File: src/rtl/dla_hld_ram_burst_reader.sv
// dla_hld_ram_burst_reader: credit-based burst reader with latency pipe and output FIFO; DLA_HLD_RAM_BURST_READER_PERF_EN adds perf_stall_cycles
module dla_hld_ram_burst_reader #(
  parameter int DEPTH = 1024,
  parameter int WIDTH = 32,
  parameter int READ_LATENCY = 3,
  parameter int FIFO_DEPTH = 8,
  parameter int LEN_W = 16,
  localparam int ADDR = DEPTH > 1 ? $clog2(DEPTH) : 1
) (
  input  logic             clock,
  input  logic             reset,
  input  logic             cmd_valid,
  output logic             cmd_ready,
  input  logic [ADDR-1:0]  cmd_address,
  input  logic [LEN_W-1:0] cmd_length,
  output logic [ADDR-1:0]  ram_address,
  output logic             ram_read_enable,
  output logic             ram_in_clock_en,
  output logic             ram_out_clock_en,
  input  logic [WIDTH-1:0] ram_readdata,
  output logic             out_valid,
  input  logic             out_ready,
  output logic [WIDTH-1:0] out_data,
  output logic             out_last,
  output logic             busy
`ifdef DLA_HLD_RAM_BURST_READER_PERF_EN
  , output logic [31:0]    perf_stall_cycles
`endif
);
  localparam int CW = $clog2(FIFO_DEPTH + 1);
  localparam int PW = FIFO_DEPTH > 1 ? $clog2(FIFO_DEPTH) : 1;
  if (FIFO_DEPTH < READ_LATENCY + 1) begin : g_bad_fifo
    $error("FIFO_DEPTH must be >= READ_LATENCY+1");
  end
  if (READ_LATENCY < 1 || READ_LATENCY > 8) begin : g_bad_lat
    $error("READ_LATENCY must be 1..8");
  end
  typedef enum logic {IDLE, ISSUE} state_t;
  state_t state;
  logic [ADDR-1:0] addr;
  logic [LEN_W-1:0] remaining;
  logic [CW-1:0] credits, count;
  logic [PW-1:0] wr_ptr, rd_ptr;
  logic rd_last;
  logic [READ_LATENCY-1:0] pipe_v, pipe_l;
  logic [WIDTH-1:0] fifo_data [FIFO_DEPTH];
  logic fifo_last [FIFO_DEPTH];
  logic issue, push, pop;
  assign issue = state == ISSUE && credits != '0;
  assign push = pipe_v[READ_LATENCY-1];
  assign pop = out_valid && out_ready;
  assign ram_in_clock_en = 1'b1;
  assign ram_out_clock_en = 1'b1;
  assign out_valid = count != '0;
  assign out_data = fifo_data[rd_ptr];
  assign out_last = out_valid && fifo_last[rd_ptr];
  // credits already account for every word in flight or queued
  assign busy = state == ISSUE || credits != CW'(FIFO_DEPTH);
  always_ff @(posedge clock) begin
    if (reset) begin
      state <= IDLE;
      cmd_ready <= 1'b1;
      ram_read_enable <= 1'b0;
      ram_address <= '0;
      rd_last <= 1'b0;
      addr <= '0;
      remaining <= '0;
      credits <= CW'(FIFO_DEPTH);
      pipe_v <= '0;
      pipe_l <= '0;
      wr_ptr <= '0;
      rd_ptr <= '0;
      count <= '0;
    end else begin
      ram_read_enable <= issue;
      if (issue) begin
        ram_address <= addr;
        rd_last <= remaining == LEN_W'(1);
        addr <= addr == ADDR'(DEPTH - 1) ? '0 : addr + ADDR'(1);
        remaining <= remaining - LEN_W'(1);
        if (remaining == LEN_W'(1)) begin
          state <= IDLE;
          cmd_ready <= 1'b1;
        end
      end
      if (state == IDLE && cmd_valid && cmd_length != '0) begin
        addr <= cmd_address;
        remaining <= cmd_length;
        state <= ISSUE;
        cmd_ready <= 1'b0;
      end
      credits <= credits + CW'(pop) - CW'(issue);
      pipe_v <= READ_LATENCY'({pipe_v, ram_read_enable});
      pipe_l <= READ_LATENCY'({pipe_l, rd_last});
      if (push) wr_ptr <= wr_ptr == PW'(FIFO_DEPTH - 1) ? '0 : wr_ptr + PW'(1);
      if (pop) rd_ptr <= rd_ptr == PW'(FIFO_DEPTH - 1) ? '0 : rd_ptr + PW'(1);
      count <= count + CW'(push) - CW'(pop);
    end
  end
  always_ff @(posedge clock) begin
    if (push) begin
      fifo_data[wr_ptr] <= ram_readdata;
      fifo_last[wr_ptr] <= pipe_l[READ_LATENCY-1];
    end
  end
`ifdef DLA_HLD_RAM_BURST_READER_PERF_EN
  always_ff @(posedge clock) begin
    if (reset) perf_stall_cycles <= '0;
    else if (state == ISSUE && credits == '0 && perf_stall_cycles != '1) perf_stall_cycles <= perf_stall_cycles + 32'd1;
  end
`endif
endmodule
File: config.mk
export PLATFORM = ihp-sg13g2
export DESIGN_NAME = dla_hld_ram_burst_reader
export DESIGN_NICKNAME = d
export VERILOG_FILES = /design/src/rtl/dla_hld_ram_burst_reader.sv
export SDC_FILE = /design/constraint.sdc
export NUM_CORES = 1
export LEC_CHECK = 0
export ABC_AREA = 1
export BUFFER_PORTS_ARGS = -buffer_cell sg13g2_buf_2
export CAP_MARGIN = 0
export CORE_MARGIN = 25
export CORE_UTILIZATION = 42
export CTS_CLUSTER_DIAMETER = 50
export DETAILED_ROUTE_END_ITERATION = 12
export PLACE_DENSITY = 0.7
export SLEW_MARGIN = 20
export SYNTH_ARGS = -nofsm -noshare
export SYNTH_HDL_FRONTEND = slang
export SYNTH_SLANG_ARGS = --single-unit
export TNS_END_PERCENT = 50
File: constraint.sdc
create_clock -name clock -period 2 [get_ports clock]
set_clock_uncertainty 0.15 [all_clocks]
set_input_delay 0.2 -clock clock [delete_from_list [all_inputs] [get_ports clock]]
set_output_delay 0.2 -clock clock [all_outputs]
set_load 0.05 [all_outputs]
==> run_results.csv, run 1 <==
group,metric,value,unit
outcome,outcome,"complete, but fails checks",
outcome,violations,"fanout limit",
cts,cts.sinks,327,
synthesis,synth_compound_area_share,19.8,%
synthesis,synthTopCellsByCount,"o21ai_1 (451), dfrbpq_1 (327), nand2_1 (289)",
global_route,grt_pass1_vias,13700,
synthesis,syn-mean-instance-area,15.9,um^2
global_route,grt_util_all_layers,7.75,%
timing,final-hold-violation-count,0,
worst_setup_path,r2r_start,"credits[1]$_SDFF_PP0_",
route,viasPerCell,5.53,
timing,whs,0.0392,ns
timing,slew_headroom,80.3,%
worst_setup_path,cp-startpoint,"cmd_length[0]",
synthesis,netlist.area_leader.share,57.1,%
cts,htree_num_levels,4,
cells_and_area,area_delta_synth_final,33.0,%
job,drv_cap,0,
cts,post-cts-setup-buffers,0,
route,via_count,13600,
timing,fmax,0.524,GHz
worst_setup_path,crit_type,"in -> reg",
cells_and_area,diodes,0,
timing,finalCriticalPeriod,1.91,ns
synthesis,synth_top_area_cell,"dfrbpq_1",
synthesis,yosys_register_bits,327,
global_route,grt_remaining_overflow,0,
timing,drv_fanout,1,
floorplan,die_h,308,um
floorplan,tapCellCount,0,
worst_setup_path,cp.arrival,2.04,ns
timing,slew_viol_final,0,
worst_setup_path,crit_path_max_fanout,7,
cts,root_buffer,"buf_8",
placed_design,place_congestion,0.517,
synthesis,synthMuxAreaShare,2.14,%
floorplan,row_count,67,
cts,insertion_delay,0.40,ns
floorplan,dieArea,95100,um^2
worst_setup_path,r2r.worst_path.cells,9,
worst_setup_path,crit_path_start_kind,"input port",
worst_setup_path,endpoint_kind,"flop",
synthesis,yosys-top-cells-area,"dfrbpq_1 (57%), o21ai_1 (15%), nand2_1 (7.5%)",
synthesis,synth_comb_area_leader,"compound AO/OA/AOI/OAI gates",
floorplan,io-pin-count,111,
synthesis,syn_inst,1769,
synthesis,synth_area,28000,um^2
cts,cts_buffers,74,
floorplan,start_util,43.0,%
placed_design,place_inst,2275,
synthesis,yosysMostFrequentCell,"o21ai_1",
worst_setup_path,required,2.13,ns
cts,clk_path_buf_depth,3,
timing,tightest_slew,0.494,ns
cells_and_area,final_cells,2457,
synthesis,seq_area_frac_synth,57.1,%
route,first_pass_iters,5,
route,ant_nets,0,
worst_setup_path,cpPeakStageDelay,0.39,ns
timing,finalSetupViolCount,0,
route,wl_per_cell,22.7,um
synthesis,ys_warn_count,1,
synthesis,synth_cell_type_count,28,
route,routed_wl,55700,um
power_and_ir_drop,powerDensity,565,nW/um^2
cts,cts_tree,"built",
global_route,antenna_found_initial,0,
worst_setup_path,path_cells,"dlygate4sd3_1 -> buf_2 -> nor2_1 -> nand3b_1 -> nor2_1 -> nand2_1 -> nand2_2 -> buf_2 -> buf_4 -> nand2b_1 -> nand2b_1 -> a21oi_1 -> dlygate4sd3_1",
synthesis,synthSimpleGateAreaFrac,14.1,%
placed_design,dp_hpwl,40600,um
worst_setup_path,critPathSlowestCell,"dlygate4sd3_1",
floorplan,coreArea,65300,um^2
placed_design,port_buffers,108,
synthesis,ys.flop_type,"dfrbpq_1",
cts,clkSlewWorstSetupHoldPaths,0.02,ns
route,drt_iter0_markers,757,
timing,finalCritPeriodShare,95.4,%
route,drc,0,
worst_setup_path,r2r_end,"addr[1]$_SDFFE_PP0P_",
global_route,grt_max_degree,17,
floorplan,die_x,308,um
global_route,grt_pass1_wl,88700,um
worst_setup_path,rrSetupSlack,0.12,ns
power_and_ir_drop,p_leak,2.04,uW
cells_and_area,drive_gt1_share,11.8,%
worst_hold_path,hp-class,"in -> reg",
synthesis,yosys.area_share.xor_xnor,0.776,%
worst_setup_path,crit_end,"addr[1]$_SDFFE_PP0P_",
cells_and_area,nNetsFinal,2480,
cells_and_area,final_core_util,57.1,%
power_and_ir_drop,ir_drop,0.0195,V
routing by layer:
metal | wire (um) | part of all wire, % | global-route usage, % | vias up
Metal1 | - | - | - | 7147
Metal2 | 30400 | 55 | 19.6 | 6200
Metal3 | 24000 | 43 | 12.0 | 237
Metal4 | 1250 | 2.3 | 0.113 | 0
Metal5 | 0 | 0 | 0 | -
worst min-delay path by stage:
stage	from	slack, ns	end	cells after the start
6_report	cmd_valid	0.04	remaining[0]$_SDFFE_PP0P_	4
5_1_grt	cmd_valid	0.02	remaining[0]$_SDFFE_PP0P_	4
4_1_cts	cmd_valid	0.003	remaining[0]$_SDFFE_PP0P_	4
3_5_place_dp	pipe_v[0]$_SDFF_PP0_	0.10	pipe_v[1]$_SDFF_PP0_	1
3_3_place_gp	pipe_v[0]$_SDFF_PP0_	0.10	pipe_v[1]$_SDFF_PP0_	1
2_1_floorplan	pipe_l[0]$_SDFF_PP0_	0.1	pipe_l[1]$_SDFF_PP0_	1
registers in the layout, summed over array words and instances (netlist names), 3 cells and up, named ones only:
signal       cells
fifo_data      256
remaining       16
addr            10
ram_address     10
fifo_last        8
count            4
credits          4
pipe_l           3
pipe_v           3
rd_ptr           3
wr_ptr           3
stage by stage:
stage                     instance area (um^2)  TNS [ns]  setup WS (ns)  total power (uW)
after global routing                     37300  -0.00106       -0.00106             21700
after floorplan                          30400         0          0.506             11200
after global placement                   32000         0          0.344             12100
after CTS                                37200         0        0.00568             21100
final                                    37300         0         0.0923             21100
after detailed placement                 32000         0          0.278             12200
cells by family (layout without fill, tap and decap cells):
logic type,Yosys count,count (layout)
AOI/OAI and AO/OA,608,608
xor gates and xnor gates,15,15
buffers and inverters,268,628
DFF,327,327
muxes,33,33
other,1,329
and+or+nand+nor,517,517
power by group:
part	switching (uW)	internal (uW)
Combinational	2070	1140
Sequential	198	8830
Clock	2510	6320
Total	4780	16300
layout make-up:
| class | instances | area, um^2 |
|---|---|---|
| Fill cell | 3460 | 28000 |
| Timing Repair Buffer | 367 | 3670 |
| Inverter | 146 | 807 |
| Multi-Input combinational cell | 1173 | 10300 |
| Sequential cell | 327 | 16000 |
| Clock inverter | 25 | 171 |
| Tie cell | 329 | 2390 |
| Clock buffer | 90 | 3930 |
what timing repair did:
action | in CTS | in global routing
endpoints found under the hold margin | 287 | 0
setup endpoints to repair | 31 | 31
resized for setup | 10 | 27
cloned | 0 | 0
hold buffers | 67 | 0
pin swaps | 0 | 1
placed cells by master, fill, tap and decap left out, drive strengths merged, types with 7 or more instances in the layout:
cell type	n
a21oi	142
nor2b	16
dfrbpq	327
buf	390
xnor2	9
o21ai	451
mux2	33
tiehi	329
nand2	295
nand2b	7
a22oi	14
nor2	154
dlygate4sd3	67
inv	171
nand3	21
nor3	14
worst max-delay path, delay by kind of cell:
kind,cells,cell delay (ns)
buffers and inverters,5,1.11
AND/OR/NAND/NOR,7,0.63
AO/OA/AOI/OAI,1,0.10
Power figures use the tool's default switching activity.
==> run 2: changes to the inputs <==
--- a/config.mk
+++ b/config.mk
@@ -6,7 +6,7 @@
 export NUM_CORES = 1
 export LEC_CHECK = 0
 export ABC_AREA = 1
-export BUFFER_PORTS_ARGS = -buffer_cell sg13g2_buf_2
+export BUFFER_PORTS_ARGS = -buffer_cell sg13g2_buf_4
 export CAP_MARGIN = 0
 export CORE_MARGIN = 25
 export CORE_UTILIZATION = 42
@@ -17,4 +17,4 @@
 export SYNTH_ARGS = -nofsm -noshare
 export SYNTH_HDL_FRONTEND = slang
 export SYNTH_SLANG_ARGS = --single-unit
-export TNS_END_PERCENT = 50
+export TNS_END_PERCENT = 100
==> run_results.csv, run 2 (synthesis gave the netlist of run 1 again) <==
group,metric,value,unit
outcome,outcome,"complete, but fails checks",
outcome,violations,"fanout limit",
worst_setup_path,crit_type,"reg -> out",
floorplan,coreArea,65300,um^2
timing,final-hold-violation-count,0,
power_and_ir_drop,internal_power,16500,uW
route,drc,0,
power_and_ir_drop,pwr-share-seq,42.3,%
power_and_ir_drop,p_leak,2.04,uW
cells_and_area,regMostFlops,"fifo_data",
cells_and_area,area_delta_synth_final,34.8,%
worst_hold_path,hp-class,"reg -> reg",
placed_design,dp_hpwl,40100,um
global_route,antenna_found_initial,0,
route,ant_nets,0,
floorplan,io-pin-count,111,
timing,slew_viol_final,0,
global_route,grt_util_all_layers,7.62,%
global_route,grt_max_degree,17,
floorplan,die_x,308,um
cells_and_area,layout_commonest_cell,"o21ai_1",
floorplan,tapCellCount,0,
worst_setup_path,required,1.65,ns
timing,finalSetupViolCount,0,
worst_setup_path,cp.arrival,1.54,ns
route,via_count,13500,
timing,drv_fanout,1,
placed_design,place_ws,0.324,ns
placed_design,port_buffers,108,
timing,worst_slack,0.110,ns
timing,finalCritPeriodShare,94.5,%
floorplan,row_count,67,
route,wl_per_cell,22.5,um
route,routed_wl,55200,um
floorplan,die_h,308,um
cts,clkSlewWorstSetupHoldPaths,0.02,ns
cts,cts_buffers,74,
route,first_pass_iters,4,
global_route,grt_pass1_wl,87100,um
power_and_ir_drop,combPwrFrac,16.1,%
timing,finalCriticalPeriod,1.89,ns
cts,root_buffer,"buf_8",
cts,insertion_delay,0.40,ns
job,drv_cap,0,
power_and_ir_drop,clock_power_share,41.7,%
power_and_ir_drop,powerDensity,565,nW/um^2
global_route,grt_pass1_vias,13600,
placed_design,place_congestion,0.518,
timing,tightest_slew,0.342,ns
cts,cts.sinks,327,
floorplan,dieArea,95100,um^2
global_route,grt_remaining_overflow,0,
cts,clk_path_buf_depth,3,
timing,slew_headroom,86.4,%
route,viasPerCell,5.52,
worst_setup_path,r2r_start,"credits[2]$_SDFF_PP0_",
floorplan,start_util,43.0,%
timing,fmax,0.529,GHz
cells_and_area,diodes,0,
cells_and_area,largest_reg_flops,256,
timing,rsz0062_at_grt,"true",
cells_and_area,nNetsFinal,2471,
route,drt_iter0_markers,708,
cts,cts_tree,"built",
timing,fin_tns_setup,0,ns
worst_hold_path,hp-start,"pipe_l[1]$_SDFF_PP0_",
worst_setup_path,endpoint_kind,"primary output",
cells_and_area,drive_gt1_share,11.9,%
worst_setup_path,crit_path_start_kind,"flop",
cts,htree_num_levels,4,
power_and_ir_drop,p_sw_share,22.6,%
worst_setup_path,crit_path_max_fanout,8,
cells_and_area,reg.largest.list,"fifo_data (256), remaining (16)",
power_and_ir_drop,ir_drop,0.0220,V
cells_and_area,layout_common_cells,"o21ai_1 (451), tiehi (329), dfrbpq_1 (326)",
power_and_ir_drop,power.switching,4820,uW
run 2: changes by cell type in the layout (fill, tap and decap cells not counted), sizes merged:
cell and change:
dlygate4sd3 -5, buf -5
run 2: final timing paths:
path | endpoint | slack [ns] | cells past startpoint
setup / recovery | out_data[18] | 0.11 | 9
hold / removal | pipe_l[2]$_SDFF_PP0_ | 0.11 | 1
setup reg to reg | remaining[3]$_SDFFE_PP0P_ | 0.17 | 9
hold reg to reg | pipe_l[2]$_SDFF_PP0_ | 0.11 | 1
run 2: repair_timing:
| action | in CTS | in global routing |
|---|---|---|
| endpoints found under the setup margin | 22 | 28 |
| endpoints found under the hold margin | 287 | 0 |
| pin swaps | 0 | 1 |
| setup buffers | 0 | 0 |
| resized for setup | 17 | 31 |
| hold buffers | 62 | 0 |
run 2: layout make-up:
class                      instances  area, um^2
fill                            3352       27500
sequential                       327       16000
multi-input combinational       1173       10300
timing repair buffer             358        4150
clock buffer                      89        3950
tie                              329        2390
inverter                         146         804
clock inverter                    25         174
run 2: worst max-delay path: stages (launching register included):
cell and delay [ns]:
dfrbpq_1 0.17, inv_2 0.09, buf_4 0.14, buf_2 0.14, buf_4 0.14, a21oi_1 0.04, o21ai_1 0.08, o21ai_1 0.09
mux2_1 0.14, buf_4 0.11
run 2: power groups by stage:
stage	Clock (uW)	Sequential, uW	Combinational (uW)
floorplan	0	9060	2180
global placement	0	9070	3230
detailed placement	0	9080	3290
CTS	8950	9020	3420
global route	9240	9060	3740
finish	8900	9020	3430
run 2: through the flow:
stage / cell area (um^2) / utilization [%] / std cells / hold slack (ns) / total power [uW]
2_1_floorplan: 30400 / - / 2097 / 0.0964 / 11200
6_report: 37800 / 57.9 / 2447 / 0.106 / 21300
3_5_place_dp: 32500 / 49.9 / 2271 / 0.100 / 12400
5_1_grt: 37800 / 57.9 / 2447 / 0.103 / 22000
4_1_cts: 37700 / 57.8 / 2447 / 0.0872 / 21400
3_3_place_gp: 32500 / 49.9 / 2271 / 0.0978 / 12300
run 2: metal layers:
| metal | track usage [%] | routed length, um | vias to the layer above |
|---|---|---|---|
| Metal2 | 18.9 | 29700 | 6104 |
| Metal1 | - | - | 7132 |
| Metal5 | 0 | 0 | - |
| Metal4 | 0.0181 | 1500 | 2 |
| Metal3 | 12.2 | 23900 | 277 |
==> run 3: changes to the inputs <==
--- a/config.mk
+++ b/config.mk
@@ -13,6 +13,7 @@
 export CTS_CLUSTER_DIAMETER = 50
 export DETAILED_ROUTE_END_ITERATION = 12
 export PLACE_DENSITY = 0.7
+export REMOVE_ABC_BUFFERS = 1
 export SLEW_MARGIN = 20
 export SYNTH_ARGS = -nofsm -noshare
 export SYNTH_HDL_FRONTEND = slang
==> run_results.csv, run 3 (synthesis gave the netlist of run 1 again) <==
group,metric,value,unit
cts,cts_tree,"built",
cts,clk_path_buf_depth,3,
cells_and_area,regMostFlops,"fifo_data",
power_and_ir_drop,p_leak,2.07,uW
power_and_ir_drop,powerDensity,535,nW/um^2
global_route,grt_max_degree,9,
route,drc,0,
timing,slew_headroom,86.4,%
placed_design,dp_hpwl,41600,um
timing,finalSetupViolCount,0,
outcome,outcome,"finished, final reports clean",
worst_setup_path,cpPeakStageDelay,0.22,ns
cells_and_area,regArea,16000,um^2
timing,whs,0.0329,ns
worst_setup_path,endpoint_kind,"primary output",
worst_hold_path,hp-class,"in -> reg",
route,first_pass_iters,5,
worst_hold_path,hp-start,"ram_readdata[1]",
worst_setup_path,path_cells,"inv_4 -> buf_8 -> buf_1 -> buf_1 -> o21ai_1 -> o21ai_1 -> mux2_1 -> buf_4",
cells_and_area,multi_input_area,10300,um^2
route,drt_iter0_markers,748,
route,wl_per_cell,23.0,um
cts,root_buffer,"buf_8",
cells_and_area,layout_common_cells,"o21ai_1 (451), tiehi (329), dfrbpq_1 (326)",
worst_setup_path,path_buf_inv,5,
route,routed_wl,55400,um
worst_setup_path,cp.arrival,1.49,ns
worst_setup_path,rrSetupSlack,0.40,ns
worst_hold_path,min_to,"fifo_data[7][1]$_DFFE_PP_",
floorplan,tapCellCount,0,
timing,fmax,0.543,GHz
floorplan,dieArea,95100,um^2
cells_and_area,largest_reg_flops,256,
worst_setup_path,crit_path_max_fanout,8,
worst_setup_path,critPathSlowestCell,"dfrbpq_2",
cells_and_area,drive_gt1_share,10.7,%
worst_hold_path,hold_depth,3,
worst_setup_path,crit_path_start_kind,"flop",
timing,tightest_slew,0.340,ns
timing,finalCritPeriodShare,92.1,%
cts,cts.sinks,327,
route,ant_nets,0,
floorplan,row_count,67,
floorplan,die_x,308,um
worst_setup_path,crit_type,"reg -> out",
cells_and_area,num-fill-cells,3546,
cts,insertion_delay,0.34,ns
cells_and_area,nNetsFinal,2431,
timing,final-hold-violation-count,0,
global_route,grt_pass1_vias,13400,
cells_and_area,final_core_util,55.7,%
timing,slew_viol_final,0,
cells_and_area,diodes,0,
cells_and_area,area_delta_synth_final,29.7,%
timing,rsz0062_at_grt,"false",
placed_design,port_buffers,108,
floorplan,start_util,43.0,%
timing,finalCriticalPeriod,1.84,ns
cells_and_area,reg.largest.list,"fifo_data (256), remaining (16)",
job,drv_cap,0,
global_route,grt_util_all_layers,7.62,%
floorplan,die_h,308,um
global_route,grt_remaining_overflow,0,
worst_setup_path,r2r.worst_path.cells,7,
floorplan,io-pin-count,111,
power_and_ir_drop,ir_drop,0.0104,V
worst_setup_path,crit_family,"buffers and inverters",
cts,htree_num_levels,3,
cts,clkSlewWorstSetupHoldPaths,0.03,ns
worst_setup_path,required,1.65,ns
route,viasPerCell,5.46,
timing,drv_fanout,0,
worst_setup_path,r2r_end,"ram_address[8]$_SDFFE_PP0P_",
placed_design,place_inst,2274,
worst_setup_path,r2r_start,"credits[2]$_SDFF_PP0_",
cells_and_area,layout_commonest_cell,"o21ai_1",
global_route,antenna_found_initial,0,
cts,post-cts-setup-buffers,0,
floorplan,coreArea,65300,um^2
global_route,grt_pass1_wl,87700,um
route,via_count,13100,
placed_design,place_congestion,0.529,
cts,cts_buffers,62,
cells_and_area,final_cells,2404,
[run 3: metrics by stage]
step	total power [uW]	setup WS [ns]	setup TNS (ns)	area, um^2
after detailed placement	12400	0.260	0	32600
final	19500	0.158	0	36400
after global routing	20200	0.00490	0	36400
after CTS	19600	0.00331	0	36300
after global placement	12300	0.341	0	32600
after floorplan	11300	-1.93	-68.96	29500
[run 3: worst max-delay path by stage]
stage,from,endpoint,depth (start not counted)
2_1_floorplan,flop,out_last,4
6_report,flop,out_data[23],8
3_5_place_dp,flop,out_data[20],8
5_1_grt,flop,out_data[5],9
4_1_cts,flop,out_data[19],8
3_3_place_gp,flop,out_data[20],8
[run 3: what timing repair did]
item,4_1_cts,5_1_grt
hold buffers,31,0
hold endpoints to repair,50,0
endpoints found under the setup margin,22,30
resized for setup,6,20
[run 3: area by class of cell]
cell class	count	area share [%]
timing repair buffer	330	10.0
multi-input combinational	1173	28.4
inverter	146	2.22
clock buffer	73	8.26
tie	329	6.56
clock inverter	26	0.559
sequential	327	44.0
[run 3: metal layers]
layer | global-route usage, % | routed length, um | vias up
Metal4 | 0.0542 | 1420 | 4
Metal3 | 11.8 | 23700 | 198
Metal5 | 0 | 12 | -
Metal2 | 19.4 | 30300 | 5875
Metal1 | - | - | 7051
[run 3: worst min-delay path, cell delays in order]
cell	delay (ns)
buf_4	0.05
inv_1	0.13
a21oi_1	0.10
[run 3: power breakdown]
group          internal (uW)  switching [uW]
Combinational           1290            2080
Clock                   4840            2240
Sequential              8820             196
